**config.mk**
```make
export PLATFORM = ihp-sg13g2
export DESIGN_NAME = seg_scan_driver
export DESIGN_NICKNAME = d
export VERILOG_FILES = /design/src/rtl/seg_scan_driver.sv
export SDC_FILE = /design/constraint.sdc
export NUM_CORES = 1
export LEC_CHECK = 0
export BUFFER_PORTS_ARGS = -buffer_cell sg13g2_buf_4
export CAP_MARGIN = 20
export CORE_ASPECT_RATIO = 1.5
export CORE_MARGIN = 18
export CORE_UTILIZATION = 58
export CTS_BUF_LIST = sg13g2_buf_8 sg13g2_buf_16
export DETAILED_ROUTE_END_ITERATION = 6
export HOLD_SLACK_MARGIN = 0.06
export PLACE_DENSITY = 0.83
export REMOVE_ABC_BUFFERS = 1
export SLEW_MARGIN = 20
export SYNTH_ARGS = -nofsm -noshare
export SYNTH_HDL_FRONTEND = slang
export SYNTH_SLANG_ARGS = --single-unit
```
**constraint.sdc**
```tcl
create_clock -name clock -period 3.5 [get_ports clock]
set_clock_uncertainty 0.15 [all_clocks]
set_input_delay 1.05 -clock clock [delete_from_list [all_inputs] [get_ports clock]]
set_output_delay 1.05 -clock clock [all_outputs]
set_load 0.05 [all_outputs]
```
**src/rtl/seg_scan_driver.sv**
```systemverilog
// Multiplexed seven-segment scanner: tear-free double-buffered digits, 16-level PWM dimming.
// Define SEG_BLINK_EN to add per-digit blinking; without it blink_mask is accepted and ignored.
module seg_scan_driver #(
    parameter int DIGITS       = 4,
    parameter int SCAN_DIV     = 100_000,
    parameter int BLINK_FRAMES = 250
) (
    input  logic                  clock,
    input  logic                  rst,
    input  logic [4*DIGITS-1:0]   digit_val,
    input  logic [DIGITS-1:0]     digit_en,
    input  logic [DIGITS-1:0]     dp_in,
    input  logic [DIGITS-1:0]     blink_mask,
    input  logic                  load,
    input  logic [3:0]            brightness,
    output logic [DIGITS-1:0]     an,
    output logic [6:0]            seg,
    output logic                  dp,
    output logic                  frame_start,
    output logic                  pending
);

    localparam int SUB_DIV = SCAN_DIV / 16;
    localparam int SUB_W   = (SUB_DIV > 1) ? $clog2(SUB_DIV) : 1;
    localparam int IDX_W   = (DIGITS > 1) ? $clog2(DIGITS) : 1;

    localparam logic [SUB_W-1:0] SUB_LAST = SUB_W'(SUB_DIV - 1);
    localparam logic [IDX_W-1:0] IDX_LAST = IDX_W'(DIGITS - 1);

    typedef struct packed {
        logic [4*DIGITS-1:0] val;
        logic [DIGITS-1:0]   en;
        logic [DIGITS-1:0]   dp;
    } disp_set_t;

    function automatic logic [6:0] decode(input logic [3:0] v);
        logic [6:0] s;
        case (v)
            4'h0: s = 7'h40;
            4'h1: s = 7'h79;
            4'h2: s = 7'h24;
            4'h3: s = 7'h30;
            4'h4: s = 7'h19;
            4'h5: s = 7'h12;
            4'h6: s = 7'h02;
            4'h7: s = 7'h78;
            4'h8: s = 7'h00;
            4'h9: s = 7'h10;
            4'hA: s = 7'h08;
            4'hB: s = 7'h03;
            4'hC: s = 7'h46;
            4'hD: s = 7'h21;
            4'hE: s = 7'h06;
            default: s = 7'h0E;
        endcase
        return s;
    endfunction

    // The slot counter is split into a PWM sub-phase (upper) and a prescaler (lower),
    // so sub = slot / (SCAN_DIV/16) needs no divider.
    logic [SUB_W-1:0] sub_cnt;
    logic [3:0]       sub;
    logic [IDX_W-1:0] idx;
    logic             sub_last;
    logic             slot_last;
    logic             boundary;

    assign sub_last  = (sub_cnt == SUB_LAST);
    assign slot_last = sub_last && (sub == 4'hF);
    assign boundary  = slot_last && (idx == IDX_LAST);

    // NOTE: sequential state uses non-blocking assignments so every register samples pre-edge values.
    always_ff @(posedge clock or posedge rst) begin
        if (rst) begin
            sub_cnt <= '0;
            sub     <= '0;
            idx     <= '0;
        end else begin
            if (sub_last) begin
                sub_cnt <= '0;
                sub     <= sub + 4'd1;
            end else begin
                sub_cnt <= sub_cnt + SUB_W'(1);
            end
            if (slot_last) begin
                idx <= (idx == IDX_LAST) ? '0 : idx + IDX_W'(1);
            end
        end
    end

    disp_set_t in_set;
    disp_set_t staging;
    disp_set_t active;

    assign in_set = '{val: digit_val, en: digit_en, dp: dp_in};

    // NOTE: both display sets are reset so the panel stays dark until the first load.
    always_ff @(posedge clock or posedge rst) begin
        if (rst) begin
            staging <= '0;
            active  <= '0;
            pending <= 1'b0;
        end else if (boundary) begin
            if (load) begin
                active <= in_set;
            end else if (pending) begin
                active <= staging;
            end
            pending <= 1'b0;
        end else if (load) begin
            staging <= in_set;
            pending <= 1'b1;
        end
    end

    logic [DIGITS-1:0] blank_mask;

`ifdef SEG_BLINK_EN
    localparam int BF_W = (BLINK_FRAMES > 1) ? $clog2(BLINK_FRAMES) : 1;
    localparam logic [BF_W-1:0] BF_LAST = BF_W'(BLINK_FRAMES - 1);

    logic [BF_W-1:0]   blink_cnt;
    logic              blink_phase;
    logic [DIGITS-1:0] blink_stg;
    logic [DIGITS-1:0] blink_act;

    // Blink masks follow the same staging/active path as the digits; the phase
    // only changes on frame boundaries so a digit never blinks mid-frame.
    always_ff @(posedge clock or posedge rst) begin
        if (rst) begin
            blink_cnt   <= '0;
            blink_phase <= 1'b0;
            blink_stg   <= '0;
            blink_act   <= '0;
        end else if (boundary) begin
            if (load) begin
                blink_act <= blink_mask;
            end else if (pending) begin
                blink_act <= blink_stg;
            end
            if (blink_cnt == BF_LAST) begin
                blink_cnt   <= '0;
                blink_phase <= ~blink_phase;
            end else begin
                blink_cnt <= blink_cnt + BF_W'(1);
            end
        end else if (load) begin
            blink_stg <= blink_mask;
        end
    end

    assign blank_mask = blink_phase ? blink_act : '0;
`else
    logic unused_blink;

    assign unused_blink = ^blink_mask;
    assign blank_mask   = '0;
`endif

    logic pwm_on;
    logic lit;
    logic boundary_d;

    assign pwm_on = (sub < brightness);
    assign lit    = active.en[idx] && pwm_on && !blank_mask[idx];

    // frame_start is delayed twice: once to reach the first digit-0 state, once more
    // to line up with the registered pins.
    always_ff @(posedge clock or posedge rst) begin
        if (rst) begin
            an          <= '1;
            seg         <= 7'h7F;
            dp          <= 1'b1;
            boundary_d  <= 1'b0;
            frame_start <= 1'b0;
        end else begin
            boundary_d  <= boundary;
            frame_start <= boundary_d;
            if (lit) begin
                an  <= ~(DIGITS'(1) << idx);
                seg <= decode(active.val[idx*4 +: 4]);
                dp  <= ~active.dp[idx];
            end else begin
                an  <= '1;
                seg <= 7'h7F;
                dp  <= 1'b1;
            end
        end
    end

endmodule

```
==> flow_summary.ini <==
[yosys]
syn_area_um2 = 7076
synth_cell_type_count = 33
ys_warn_count = 1
synth-seq-cells = 82
ys_seq_area_frac = 0.5677
synthCells = 295
synth.avg_cell_area_um2 = 23.99

[worst_setup_path]
critical-path-slowest-cell = buf_1
criticalPathCategory = in2async
max_stage_delay_ns = 0.25
endpoint_kind = asynchronous set/reset pin
critPathBufInv = 5
worst-r2r-cell-count = 7
crit_family = buffers and inverters
required_ns = 3.46
path_depth = 5
worstPathArrival_ns = 1.93
critPathLaunchType = primary input
r2r_start = sub_cnt[0]$_DFF_PP0_
path_cells = buf_4, inv_1, buf_1, buf_1, buf_1
critical_path.max_fanout = 8
r2r-end = active[20]$_DFFE_PP0P_
r2r_slack_ns = 1.63
path_common_cell = buf_1

[sta]
slew_viol_final = 0
fmax_mhz = 507.6
relSlewSlack = 0.8689
finalSetupViolCount = 0
setup_tns_ns = 0
hold_viol = 0
fanout_violations = 1
tightest_slew_ns = 0.3288
period_needed_ns = 1.970
rsz0062_at_grt = false
fin_crit_sh = 0.5629
worst_hold_slack_ns = 0.1501

[cells_and_area]
mostFrequentLayoutCells = 82 x dfrbpq_1, 54 x mux2_1, 44 x buf_4
finish.net_count = 406
nFillCells = 481
antennaDiodeCount = 0
final_util = 0.7121
design_area_um2 = 8457
drive_gt1_frac = 0.2245
final_common_cell = dfrbpq_1
area_growth_pct = 19.51

[min_path]
holdCritStartpoint = sub_cnt[7]$_DFF_PP0_
whs_path_depth = 1
hold_class = reg2reg
worstHoldEndpoint = sub_cnt[7]$_DFF_PP0_

[clocking]
numClockSinks = 82
cts_max_level = 4
cts_tree = built
cts_inserted_buffers = 17
cts_max_path_buffers = 2
cts_root_buf = buf_8
clk_pin_slew_ns = 0.03
ctsResizeCount = 0
insertion_delay_ns = 0.29

[power]
p_total_mw = 2.376
ir_worst_vdd_mv = 3.275
leakage_nw = 285.7
power_density_nw_per_um2 = 281.0

[floorplanning]
io-pin-count = 49
num_rows = 35
core_area_um2 = 11880
dieArea_um2 = 21610
initial_core_util = 0.5959
die_h_um = 171.3
tap_cells = 0
die_w_um = 126.2

[outcome]
violations = fanout limit
status = complete, but fails checks

[route]
wl_per_cell_um = 24.88
vias_per_cell = 6.097
wirelength_um = 9528
dr.first_iter.drc_count = 150
route.vias.total = 2335
antenna_left = 0
dr.pass1.iters = 4
drc = 0

[placement]
place_congestion = 0.4705
hpwl_um = 7016
dpl_cell_area_um2 = 7615
portBuffers = 44

[job]
drv_cap = 0

[grt]
grt_usage = 0.06780
grt-ovfl-total = 0
grt_pass1_vias = 2557
antenna_found_initial = 0
grt_pass1_wl_um = 15960
grt_start_max_net_pins = 17
[worst register-to-register path: stages (launching register included)]
cell	delay, ns
dfrbpq_1	0.24
nand2b_1	0.09
nor4_2	0.18
and4_2	0.25
nor2b_2	0.21
buf_1	0.19
buf_1	0.23
mux2_1	0.21
[worst max path at each step]
| stage | startpoint | to | slack (ns) |
|---|---|---|---|
| floorplan | rst | active[0]$_DFFE_PP0P_ | 0.67 |
| global placement | rst | staging[9]$_DFFE_PP0P_ | 1.25 |
| detailed placement | rst | staging[9]$_DFFE_PP0P_ | 1.23 |
| CTS | rst | active[0]$_DFFE_PP0P_ | 1.53 |
| global route | rst | active[0]$_DFFE_PP0P_ | 1.44 |
| finish | rst | active[0]$_DFFE_PP0P_ | 1.53 |
[logic make-up after synthesis]
kind of cell,count (synthesis),share of synthesized area
muxes,79,0.2269
DFF,82,0.5677
and+or+nand+nor,66,0.08897
xor gates and xnor gates,17,0.03487
buffers and inverters,37,0.05872
AOI/OAI and AO/OA,14,0.02282
[metal layers]
metal | GRT usage | wire, um | up-vias
Metal5 | 0 | 0 | -
Metal4 | 0 | 194 | 0
Metal3 | 0.09754 | 3874 | 26
Metal2 | 0.1850 | 5459 | 1042
Metal1 | - | - | 1267
[repair_timing]
| action | in CTS | in global routing |
|---|---|---|
| endpoints found under the hold margin | 1 | 0 |
| setup endpoints to repair | 0 | 0 |
| hold buffers | 1 | 0 |
| setup buffers | 0 | 0 |
[sequential cells by signal (all words and copies together) (netlist names)]
signal       cells
pending          1
staging         24
active          24
frame_start      1
sub_cnt         13
sub              4
idx              2
dp               1
an               4
seg              7
boundary_d       1
[where the power goes]
group	internal [mW]	total [mW]	switching [mW]
logic	0.0559	0.0895	0.0335
clock network	0.695	0.992	0.297
registers	1.29	1.29	0.00851
total	2.04	2.38	0.339
[through the flow]
stage,setup slack (ns),instances
after floorplan,0.6708,281
final,1.530,383
after global routing,1.442,383
after CTS,1.526,383
after detailed placement,1.229,351
after global placement,1.245,351
[synth_stat cells]
cell            n  area, um^2
dfrbpq_1       82        4017
mux2_1         54       979.8
inv_1          22       119.8
mux2_2         18       359.3
nor2_1         14       101.6
xnor2_1        11       159.7
nand2_1        10       72.58
nor3_1          9       81.65
mux4_1          7       266.7
xor2_1          6       87.09
a221oi_1        5       72.58
buf_8           5       117.9
nand2b_1        5       45.36
nand3_1         5       45.36
nor2b_1         5       45.36
o21ai_1         5       45.36
and2_1          4       36.29
buf_1           3       21.77
nand4_1         3       32.66
a21o_1          2       25.40
a21oi_1         2       18.14
and4_1          2       29.03
and4_2          2       32.66
buf_16          2       90.72
buf_4           2       29.03
dlygate4sd1_1   2       29.03
nor4_2          2       43.55
inv_2           1       7.258
nand2b_2        1       14.52
nand3b_1        1       12.70
nor2b_2         1       12.70
nor4_1          1       10.89
or3_1           1       12.70
[area by class of cell]
| type | count | area [um^2] | area share |
|---|---|---|---|
| sequential | 82 | 4017 | 0.4750 |
| multi-input combinational | 176 | 2644 | 0.3126 |
| timing repair buffer | 71 | 843.7 | 0.09976 |
| clock buffer | 17 | 749.3 | 0.08861 |
| inverter | 23 | 127.0 | 0.01502 |
| clock inverter | 14 | 76.20 | 0.009011 |
Note: power is estimated with default switching activity, not from simulation.
